**src/rtl/alu_exec.sv**
```systemverilog
// alu_exec: registered ALU stage; optional iterative shift-add multiplier when ALU_MUL_EN is defined.
module alu_exec #(
  parameter int WIDTH = 32
) (
  input  logic             clock,
  input  logic             reset,
  input  logic             start,
  input  logic [3:0]       ALUCtl,
  input  logic [WIDTH-1:0] A,
  input  logic [WIDTH-1:0] B,
  output logic             busy,
  output logic             done,
  output logic [WIDTH-1:0] ALUOut,
  output logic             Zero,
  output logic             Illegal
);
  logic [WIDTH-1:0] res, out_q, out_d;
  logic res_ill, zero_q, zero_d, ill_q, ill_d, done_q, done_d;
  always_comb begin
    res = '0;
    res_ill = 1'b0;
    case (ALUCtl)
      4'd0:    res = A & B;
      4'd1:    res = A | B;
      4'd2:    res = A + B;
      4'd6:    res = A - B;
      4'd7:    res = {{(WIDTH-1){1'b0}}, $signed(A) < $signed(B)};
      4'd12:   res = ~(A | B);
      default: res_ill = 1'b1;
    endcase
  end
`ifdef ALU_MUL_EN
  localparam int CW = $clog2(WIDTH) + 1;
  typedef enum logic {IDLE, MUL} state_t;
  state_t state_q, state_d;
  logic [WIDTH-1:0] mcand_q, mcand_d, mplier_q, mplier_d, acc_q, acc_d;
  logic [CW-1:0] cnt_q, cnt_d;
  assign busy = state_q == MUL;
`else
  assign busy = 1'b0;
`endif
  always_comb begin
    out_d = out_q;
    zero_d = zero_q;
    ill_d = ill_q;
    done_d = 1'b0;
`ifdef ALU_MUL_EN
    state_d = state_q;
    mcand_d = mcand_q;
    mplier_d = mplier_q;
    acc_d = acc_q;
    cnt_d = cnt_q;
    if (state_q == MUL) begin
      acc_d = acc_q + (mplier_q[0] ? mcand_q : '0);
      mcand_d = mcand_q << 1;
      mplier_d = mplier_q >> 1;
      cnt_d = cnt_q + 1'b1;
      if (cnt_q == CW'(WIDTH - 1)) begin
        out_d = acc_d;
        zero_d = acc_d == '0;
        ill_d = 1'b0;
        done_d = 1'b1;
        state_d = IDLE;
      end
    end else if (start && ALUCtl == 4'd8) begin
      state_d = MUL;
      mcand_d = A;
      mplier_d = B;
      acc_d = '0;
      cnt_d = '0;
    end else
`endif
    if (start) begin
      out_d = res;
      zero_d = res == '0;
      ill_d = res_ill;
      done_d = 1'b1;
    end
  end
  always_ff @(posedge clock) begin
    if (reset) begin
      out_q <= '0;
      zero_q <= 1'b1;
      ill_q <= 1'b0;
      done_q <= 1'b0;
`ifdef ALU_MUL_EN
      state_q <= IDLE;
      mcand_q <= '0;
      mplier_q <= '0;
      acc_q <= '0;
      cnt_q <= '0;
`endif
    end else begin
      out_q <= out_d;
      zero_q <= zero_d;
      ill_q <= ill_d;
      done_q <= done_d;
`ifdef ALU_MUL_EN
      state_q <= state_d;
      mcand_q <= mcand_d;
      mplier_q <= mplier_d;
      acc_q <= acc_d;
      cnt_q <= cnt_d;
`endif
    end
  end
  assign ALUOut = out_q;
  assign Zero = zero_q;
  assign Illegal = ill_q;
  assign done = done_q;
endmodule

```
**config.mk**
```make
export PLATFORM = ihp-sg13g2
export DESIGN_NAME = alu_exec
export DESIGN_NICKNAME = d
export VERILOG_FILES = /design/src/rtl/alu_exec.sv
export SDC_FILE = /design/constraint.sdc
export NUM_CORES = 1
export LEC_CHECK = 0
export BUFFER_PORTS_ARGS = -buffer_cell sg13g2_buf_4
export CORE_ASPECT_RATIO = 0.9
export CORE_UTILIZATION = 45
export DETAILED_ROUTE_END_ITERATION = 10
export MAX_ROUTING_LAYER = Metal4
export PLACE_DENSITY_LB_ADDON = 0.2
export SETUP_SLACK_MARGIN = 0.4
export SLEW_MARGIN = 20
export SYNTH_ARGS = -nofsm -noshare
export SYNTH_HDL_FRONTEND = slang
export SYNTH_SLANG_ARGS = --single-unit
```
**constraint.sdc**
```tcl
create_clock -name clock -period 3.25 [get_ports clock]
set_input_delay 0.65 -clock clock [delete_from_list [all_inputs] [get_ports clock]]
set_output_delay 0.65 -clock clock [all_outputs]
set_load 0.03 [all_outputs]
```
==> results of run 1 <==
[through the flow]
| step | std cells | hold WS (ps) | area [um2] |
|---|---|---|---|
| floorplan | 1116 | 373 | 12000 |
| CTS | 1225 | 308 | 13500 |
| global route | 1264 | 330 | 14000 |
| finish | 1264 | 305 | 14000 |
| detailed placement | 1202 | 301 | 13100 |
| global placement | 1202 | 297 | 13100 |
[worst min-delay path: stages (launching register included)]
cell and delay [ps]:
dfrbpq_1 170, nand2_1 40, a21oi_1 60
[layout by cell type, fill, tap and decap left out, drive strengths merged, types with 5 or more instances in the layout]
master / count
and3: 9
a22oi: 36
nor2b: 29
or4: 8
buf: 267
and4: 9
dfrbpq: 35
and2: 29
xnor2: 28
a21o: 22
or3: 10
nand3b: 5
tiehi: 35
xor2: 21
nor4: 33
o21ai: 131
or2: 19
nand3: 25
a221oi: 44
nand2b: 27
nor2: 133
mux2: 14
nand4: 15
inv: 66
a21oi: 88
nand2: 89
nor3: 36
[final cells by class]
| cell class | count | area share |
|---|---|---|
| clock buffer | 9 | 0.0152 |
| clock inverter | 5 | 0.00194 |
| inverter | 61 | 0.0240 |
| multi-input combinational | 860 | 0.621 |
| sequential | 35 | 0.122 |
| tie | 36 | 0.0187 |
| timing repair buffer | 258 | 0.197 |
[kinds of logic after synthesis]
group,after synthesis,synth area share
and+or+nand+nor,476,0.360
DFF,35,0.145
AOI/OAI and AO/OA,321,0.280
muxes,14,0.0216
other,2,0.00123
buffers and inverters,185,0.131
xor gates and xnor gates,49,0.0603
[flip-flops by register name, indices dropped and copies added (netlist names)]
signal / flops
ALUOut: 32
Illegal: 1
Zero: 1
done: 1
[power by group through the flow]
stage / logic, mW / registers (mW) / clock network, mW
finish: 0.695 / 0.624 / 0.337
CTS: 0.644 / 0.624 / 0.343
global route: 0.755 / 0.625 / 0.360
floorplan: 0.440 / 0.648 / 0
global placement: 0.632 / 0.629 / 0
detailed placement: 0.634 / 0.629 / 0
[worst max-delay path by stage]
stage                      from           endpoint  slack (ps)
after floorplan            B[0]  Zero$_SDFFE_PP1P_         510
after global placement    A[21]  Zero$_SDFFE_PP1P_          50
after detailed placement   B[8]  Zero$_SDFFE_PP1P_          40
after CTS                  B[6]  Zero$_SDFFE_PP1P_         400
after global routing       A[6]  Zero$_SDFFE_PP1P_         240
final                      B[0]  Zero$_SDFFE_PP1P_         360
[metal layers]
layer	routed length (um)	share of wire	GRT usage
Metal2	16000	0.48	0.261
Metal3	15600	0.46	0.185
Metal4	1980	0.059	0.00125
Metal5	0	0	-
[repair_timing]
item	CTS	global route
setup buffers	9	39
cloned	0	0
gates resized for setup	5	33
setup endpoints to repair	1	7
pin swaps	8	45
==> metrics, run 1 <==
post-placement setup slack=40.5 ps; CTS tree=built; Vias/cell=6.54; worst-skew pair later-pin latency=170 ps; R2R Setup Slk=2680 ps; FMAX=346 MHz; Setup TNS Final=0 ps; num rows=40; sequential share of the synthesized area=0.145; Die X=206 um; cell leakage power=780 nW; syn_area_per_cell=10.9 um2; Min-Delay Path Class=flop to flop; vias in the first global route=7,876; area of the die=38,800 um2; worst-path fanout max=6; WL/cell=26.5 um; number of tapcells=0; Detailed Route Iter0 Violations=520; share of post-route cells with drive strength above 1=0.138; slew margin rel.=0.836; pwr dens=118 nW/um2; count of state elements after synthesis=35; critical path depth=16; area share of the largest cell type after synthesis=0.145; Hold Vio Cnt, Final=0; Worst Setup Path Type=input port to flop; Sw Pwr=547 uW; hold path depth=2; Antenna Cells=0; worst path cell trace=buf_8, nor2b_2, o21ai_1, a21o_2, buf_1, nand3_1, and4_2, o21ai_1, a21o_1, xnor2_1, a221oi_1, nand4_1, nor4_2, and4_1, nand4_1, o21ai_1; worst hold endpoint=ALUOut[22]$_SDFFE_PP0P_; Synth Flop Type=dfrbpq_1; Core Area=25,700 um2; Top delay family on crit path=simple AND/OR/NAND/NOR gates; number of buffers and inverters on the critical path=2; Synth Warn #=1; Synth area leaders=dfrbpq_1 (15%), o21ai_1 (10%), nor2_1 (8.1%); CP max stage cell=a221oi_1; WL final=33.5 mm; Design Power=1.65 mW; Int Power=1.11 mW; vias=8,267; Final setup viols=0; CTS Sinks=35; HPWL after detailed placement=27.3 mm; Clk pwr share=0.203; Ports=107; port buffer count=105; DRC viols=0; Root Buffer=buf_8; Cell variety after synth=39; register share of total power=0.377; post-synth top area cell=dfrbpq_1; Worst path max stage delay=250 ps; first-pass GRT wire length=50.7 mm; area of the multi-input gates=8690 um2; area of the mapped netlist=11,800 um2; Worst EP required=3290 ps; initial antenna violation count=0; Post-Syn Instances=1,082; die height=189 um; final slew viol count=0; grt ovf=0; worst clock skew=0 ps; HP Start=ALUOut[22]$_SDFFE_PP0P_; final antenna-violating net count=0; max-fanout violation count=0; Final period util=0.890; actual slew at the worst max-slew pin=412 ps; largest net degree at the start of global routing=9; Setup WS post-layout=357 ps; CP endpoint kind=flop; sw frac=0.330; Initial Util=0.459; WP data arrival=2930 ps; RSZ-0062 raised after global routing=yes; synth cell count leaders=nor2_1 (131), o21ai_1 (131), nand2_1 (89); combinational fraction of design power=0.420; r2r endpoint=ALUOut[25]$_SDFFE_PP0P_; Fillers=1,632; min Tclk post-route=2890 ps; Clock transition at path regs=30 ps; CP startpoint kind=input port; RR Startpoint=ALUOut[25]$_SDFFE_PP0P_; gpl congestion=0.627; Bufs on Longest Clock Path=2; Tot GR Track Use=0.152; H-tree Lvls=3; MaxCap Viol Count=0; CTS buffer count=9; final core utilization=0.545; Peak VDD IR=0.00272 V; Total Nets Final=1,332; Layout area overhead=18.8%; Initial DRT Pass Iterations=5; path depth of the worst reg2reg path=3; Hold Buf Count CTS=0; Register Area=1710 um2; status=finished, final reports clean; crit-path most repeated cell=o21ai_1
No activity file was read; power rests on OpenSTA's default activity.
==> run 2: changes to the inputs <==
- MAX_ROUTING_LAYER: Metal4 -> unset
==> run 2 against run 1 <==
Compared with the run above: setup slack improved by 39 ps; clock-buffer cell count did not move; non-clock buffer count did not move; sequential power barely moved; flip-flop and latch count did not move; largest cell class unchanged; highest routed layer is now Metal5.
==> metrics, run 2 (synthesized netlist as in run 1, its figures left out) <==
pwr dens=118 nW/um2 (-0.24%); area of the die=38,800 um2 (unchanged); WL final=33.4 mm (-0.36%); CTS Sinks=35 (unchanged); Initial DRT Pass Iterations=5 (unchanged); WP data arrival=2900 ps (-30 ps); vias in the first global route=7,801 (-0.95%); largest net degree at the start of global routing=9 (unchanged); WL/cell=26.4 um (-0.36%); RR Startpoint=ALUOut[25]$_SDFFE_PP0P_; Total Nets Final=1,332 (unchanged); Antenna Cells=0 (unchanged); vias=8,255 (-0.15%); R2R Setup Slk=2680 ps (about the same); Detailed Route Iter0 Violations=522 (+0.38%); max-fanout violation count=0 (unchanged); DRC viols=0 (unchanged); Final setup viols=0 (unchanged); Worst Setup Path Type=input port to flop; final antenna-violating net count=0 (unchanged); Worst EP required=3290 ps (about the same); combinational fraction of design power=0.419 (about the same); Bufs on Longest Clock Path=2 (unchanged); Core Area=25,700 um2 (unchanged); register share of total power=0.377 (about the same); CTS tree=built; FMAX=350 MHz (+1.4%); Setup TNS Final=0 ps (unchanged); num rows=40 (unchanged); DR WL Metal4=1.98 mm (+0.10%); Die X=206 um (unchanged); Int Power=1.11 mW (about the same); Design Power=1.65 mW (-0.10%); DP Area=13,100 um2 (unchanged); Initial Util=0.459 (unchanged); worst hold endpoint=ALUOut[10]$_SDFFE_PP0P_; Final Instance Area=14,000 um2 (+0.14%); max reg flops=32 (unchanged); CP endpoint kind=flop; die height=189 um (unchanged); Clock transition at path regs=30 ps (about the same); Layout area overhead=19.0%; Clk pwr share=0.204 (about the same); sw frac=0.330 (-0.000502); gpl congestion=0.506 (-19%); Routed Metal2 length=15.8 mm (-0.86%); initial antenna violation count=0 (unchanged); first-pass GRT wire length=50.6 mm (-0.13%); Tot GR Track Use=0.110 (-0.0420); worst clock skew=0 ps (unchanged); RSZ-0062 raised after global routing=yes; Peak VDD IR=0.00421 V (+55%); hold path depth=2 (unchanged); share of post-route cells with drive strength above 1=0.139 (+0.00158); Ports=107 (unchanged); Root Buffer=buf_8; cell leakage power=778 nW (-0.26%); grt ovf=0 (unchanged); Hold Buf Count CTS=0 (unchanged); path depth of the worst reg2reg path=3 (unchanged); HPWL after detailed placement=27.3 mm (unchanged); Fillers=1,638 (+0.37%); min Tclk post-route=2850 ps (-38.7 ps); slew margin rel.=0.842 (+0.00647); final slew viol count=0 (unchanged); Metal3 WL=15.6 mm (about the same); most frequent cells in the layout=o21ai_1 (131), buf_1 (131), nor2_1 (125); port buffer count=105 (unchanged); HP Start=ALUOut[10]$_SDFFE_PP0P_; Final period util=0.878 (-0.0119); CTS buffer count=9 (unchanged); status=finished, final reports clean; r2r endpoint=ALUOut[25]$_SDFFE_PP0P_; Hold Vio Cnt, Final=0 (unchanged); Min-Delay Path Class=flop to flop; actual slew at the worst max-slew pin=396 ps (-16.2 ps); Vias/cell=6.53 (-0.15%); number of tapcells=0 (unchanged); worst-path fanout max=6 (unchanged); Sw Pwr=545 uW (-0.25%); worst-skew pair later-pin latency=170 ps (about the same); CP startpoint kind=input port; Fin Hold WS=307 ps (+1.54 ps); H-tree Lvls=3 (unchanged); MaxCap Viol Count=0 (unchanged)
## run 2: worst max path at each step
stage	to	depth (start not counted)	start
final	Zero$_SDFFE_PP1P_	15	B[0]
after global routing	Zero$_SDFFE_PP1P_	16	B[0]
after CTS	Zero$_SDFFE_PP1P_	18	B[6]
after detailed placement	Zero$_SDFFE_PP1P_	15	B[8]
after global placement	Zero$_SDFFE_PP1P_	15	A[21]
after floorplan	Zero$_SDFFE_PP1P_	18	B[0]
## run 2: power by group through the flow
stage / logic (mW) / clock network [mW] / registers [mW]
6_report: 0.692 / 0.337 / 0.624
5_1_grt: 0.754 / 0.360 / 0.625
4_1_cts: 0.644 / 0.343 / 0.624
3_5_place_dp: 0.634 / 0 / 0.629
3_3_place_gp: 0.632 / 0 / 0.629
2_1_floorplan: 0.440 / 0 / 0.648
## run 2: repair_timing
item | CTS | global route
endpoints found under the setup margin | 1 | 7
pin swaps | 8 | 51
gates resized for setup | 5 | 35
setup buffers | 9 | 39
## run 2: routing by layer
metal	up-vias	global-route usage	share of wire
Metal5	-	0	0.00051
Metal4	4	0.00125	0.059
Metal3	348	0.185	0.47
Metal2	3778	0.260	0.47
Metal1	4125	-	-
## run 2: final cells by class
type | count | area (um2) | area share
multi-input combinational | 860 | 8700 | 0.620
timing repair buffer | 258 | 2770 | 0.198
sequential | 35 | 1710 | 0.122
inverter | 61 | 336 | 0.0239
tie | 36 | 261 | 0.0186
clock buffer | 9 | 212 | 0.0151
clock inverter | 5 | 27.2 | 0.00194
## run 2: metrics by stage
step | utilization | cells | setup slack, ps
floorplan | - | 1116 | 506
global placement | 0.511 | 1202 | 50.7
detailed placement | 0.511 | 1202 | 40.5
CTS | 0.524 | 1225 | 402
global route | 0.546 | 1264 | 278
finish | 0.546 | 1264 | 396
## run 2: critical path, cell delays in order
cell and delay [ps]:
buf_4 80, nor2b_2 150, o21ai_1 140, a21o_2 210, a21o_1 160, nor2_2 80, or4_1 100, nand3_1 160
or4_1 300, nor4_2 140, nand4_1 170, nor4_2 150, and4_1 180, nand4_1 120, o21ai_1 90
==> run 3: changes to the inputs <==
- PLACE_DENSITY_LB_ADDON: 0.2 -> 0.12
==> run 3 against run 2 <==
Compared with the run above: clock-buffer cell count is the same; critical endpoint is now ALUOut[19]$_SDFFE_PP0P_; register-to-register slack gained 30 ps; largest power group unchanged; global-route usage grew 0.39 points.
==> metrics, run 3 (synthesized netlist as in run 1, its figures left out) <==
status=finished, final reports clean; CP startpoint kind=input port; Core Area=25,700 um2 (unchanged); cell leakage power=757 nW (-2.6%); WP data arrival=3030 ps (+130 ps); CTS buffer count=9 (unchanged); FMAX=335 MHz (-4.4%); DP Area=13,200 um2 (+0.61%); Final period util=0.918 (+0.0401); max-fanout violation count=0 (unchanged); RR Startpoint=ALUOut[16]$_SDFFE_PP0P_; Initial DRT Pass Iterations=5 (unchanged); vias in the first global route=8,226 (+5.4%); HP Start=ALUOut[10]$_SDFFE_PP0P_; worst-skew pair later-pin latency=170 ps (about the same); Fillers=1,655 (+1.0%); hold path depth=2 (unchanged); worst hold endpoint=ALUOut[10]$_SDFFE_PP0P_; Worst path max stage delay=210 ps (-90 ps); final slew viol count=0 (unchanged); number of tapcells=0 (unchanged); Ports=107 (unchanged); die height=189 um (unchanged); Placed Instances=1,212 (+0.83%); worst clock skew=0 ps (unchanged); H-tree Lvls=3 (unchanged); port buffer count=105 (unchanged); Final Non-Filler Cells=1,294 (+2.4%); area of the multi-input gates=8690 um2 (-0.13%); share of post-route cells with drive strength above 1=0.145 (+0.00605); Detailed Route Iter0 Violations=714 (+37%); Worst Setup Path Type=input port to flop; Clock transition at path regs=30 ps (about the same); Antenna Cells=0 (unchanged); RSZ-0062 raised after global routing=yes; vias=8,314 (+0.71%); Die X=206 um (unchanged); Final setup viols=0 (unchanged); num rows=40 (unchanged); MaxCap Viol Count=0 (unchanged); path depth of the worst reg2reg path=3 (unchanged); WL final=34.1 mm (+2.1%); final antenna-violating net count=0 (unchanged); WL/cell=26.3 um (-0.30%); Total Nets Final=1,362 (+2.3%); max reg flops=32 (unchanged); CTS Sinks=35 (unchanged); largest net degree at the start of global routing=9 (unchanged); CTS tree=built; final core utilization=0.558 (+0.0119); most frequent cells in the layout=buf_1 (150), o21ai_1 (131), nor2_1 (127); Setup WS post-layout=265 ps (-130 ps); Vias/cell=6.43 (-1.6%); first-pass GRT wire length=52.7 mm (+4.1%); area of the die=38,800 um2 (unchanged); r2r endpoint=ALUOut[16]$_SDFFE_PP0P_; DRC viols=0 (unchanged); Min-Delay Path Class=flop to flop; R2R Setup Slk=2710 ps (+30 ps); Bufs on Longest Clock Path=2 (unchanged); crit-path most repeated cell=buf_1; worst-path fanout max=5 (-1); Root Buffer=buf_8; Fin Hold WS=305 ps (-1.74 ps); CP endpoint kind=flop; Register Area=1710 um2 (unchanged); pwr dens=117 nW/um2 (-1.1%); Final Instance Area=14,300 um2 (+2.2%); initial antenna violation count=0 (unchanged); gpl congestion=0.536 (+5.9%); Tot GR Track Use=0.114 (+0.00394); Layout area overhead=21.6%; CP max stage cell=or4_1; Initial Util=0.459 (unchanged); HPWL after detailed placement=27.4 mm (+0.59%); actual slew at the worst max-slew pin=629 ps (+233 ps); min Tclk post-route=2980 ps (+130 ps); slew margin rel.=0.749 (-0.0930); Hold Vio Cnt, Final=0 (unchanged); commonest non-fill, non-tap cell in the layout=buf_1; post-placement setup slack=-54.9 ps (-95.4 ps); Peak VDD IR=0.00283 V (-33%); grt ovf=0 (unchanged); Worst EP required=3300 ps (about the same)
==> run 3: changes by cell type in the layout (fill, tap and decap cells not counted), sizes merged <==
| cell | before | now |
|---|---|---|
| buf | 267 | 297 |
==> run 3: stage by stage <==
step / setup TNS, ps / power [mW]
finish: 0 / 1.67
global route: 0 / 1.76
CTS: 0 / 1.63
detailed placement: -54.9 / 1.27
global placement: 0 / 1.27
floorplan: 0 / 1.09
==> run 3: area by class of cell <==
| type | count | area share |
|---|---|---|
| clock buffers | 9 | 0.0148 |
| multi-input cells | 860 | 0.606 |
| tie cells | 36 | 0.0182 |
| inverters | 61 | 0.0238 |
| flip-flops and latches | 35 | 0.120 |
| repair buffers | 288 | 0.215 |
| clock inverters | 5 | 0.00190 |
==> run 3: critical path: cells and delay by family <==
| kind | cells | cell delay, ps |
|---|---|---|
| xor gates and xnor gates | 2 | 260 |
| buffers and inverters | 16 | 1290 |
| AOI/OAI and AO/OA | 5 | 560 |
| and+or+nand+nor | 2 | 270 |
==> run 3: what timing repair did <==
| action | 4_1_cts | 5_1_grt |
|---|---|---|
| endpoints found under the setup margin | 3 | 7 |
| endpoints found under the hold margin | 0 | 0 |
| setup buffers | 42 | 26 |
| pin swaps | 32 | 47 |
| cloned | 0 | 0 |
| gates resized for setup | 27 | 34 |
| hold buffers | 0 | 0 |
==> run 3: report_power, final <==
group	total (mW)	internal (mW)	switching, mW
Combinational	0.716	0.301	0.415
Sequential	0.623	0.613	0.0100
Clock	0.332	0.208	0.124
==> run 3: worst max-delay path by stage <==
stage	start	to	slack (ps)	depth (start not counted)
2_1_floorplan	B[0]	Zero$_SDFFE_PP1P_	510	18
3_3_place_gp	A[6]	Zero$_SDFFE_PP1P_	30	17
3_5_place_dp	A[6]	Zero$_SDFFE_PP1P_	-50	17
4_1_cts	A[11]	Zero$_SDFFE_PP1P_	400	16
5_1_grt	B[12]	ALUOut[19]$_SDFFE_PP0P_	160	25
6_report	B[14]	ALUOut[19]$_SDFFE_PP0P_	270	25
==> run 3: per-layer routing <==
layer	global-route usage	vias to the layer above	wire, um
Metal1	-	4183	-
Metal3	0.196	325	16000
Metal2	0.264	3806	16100
Metal5	0	-	0
Metal4	0.00238	0	2010
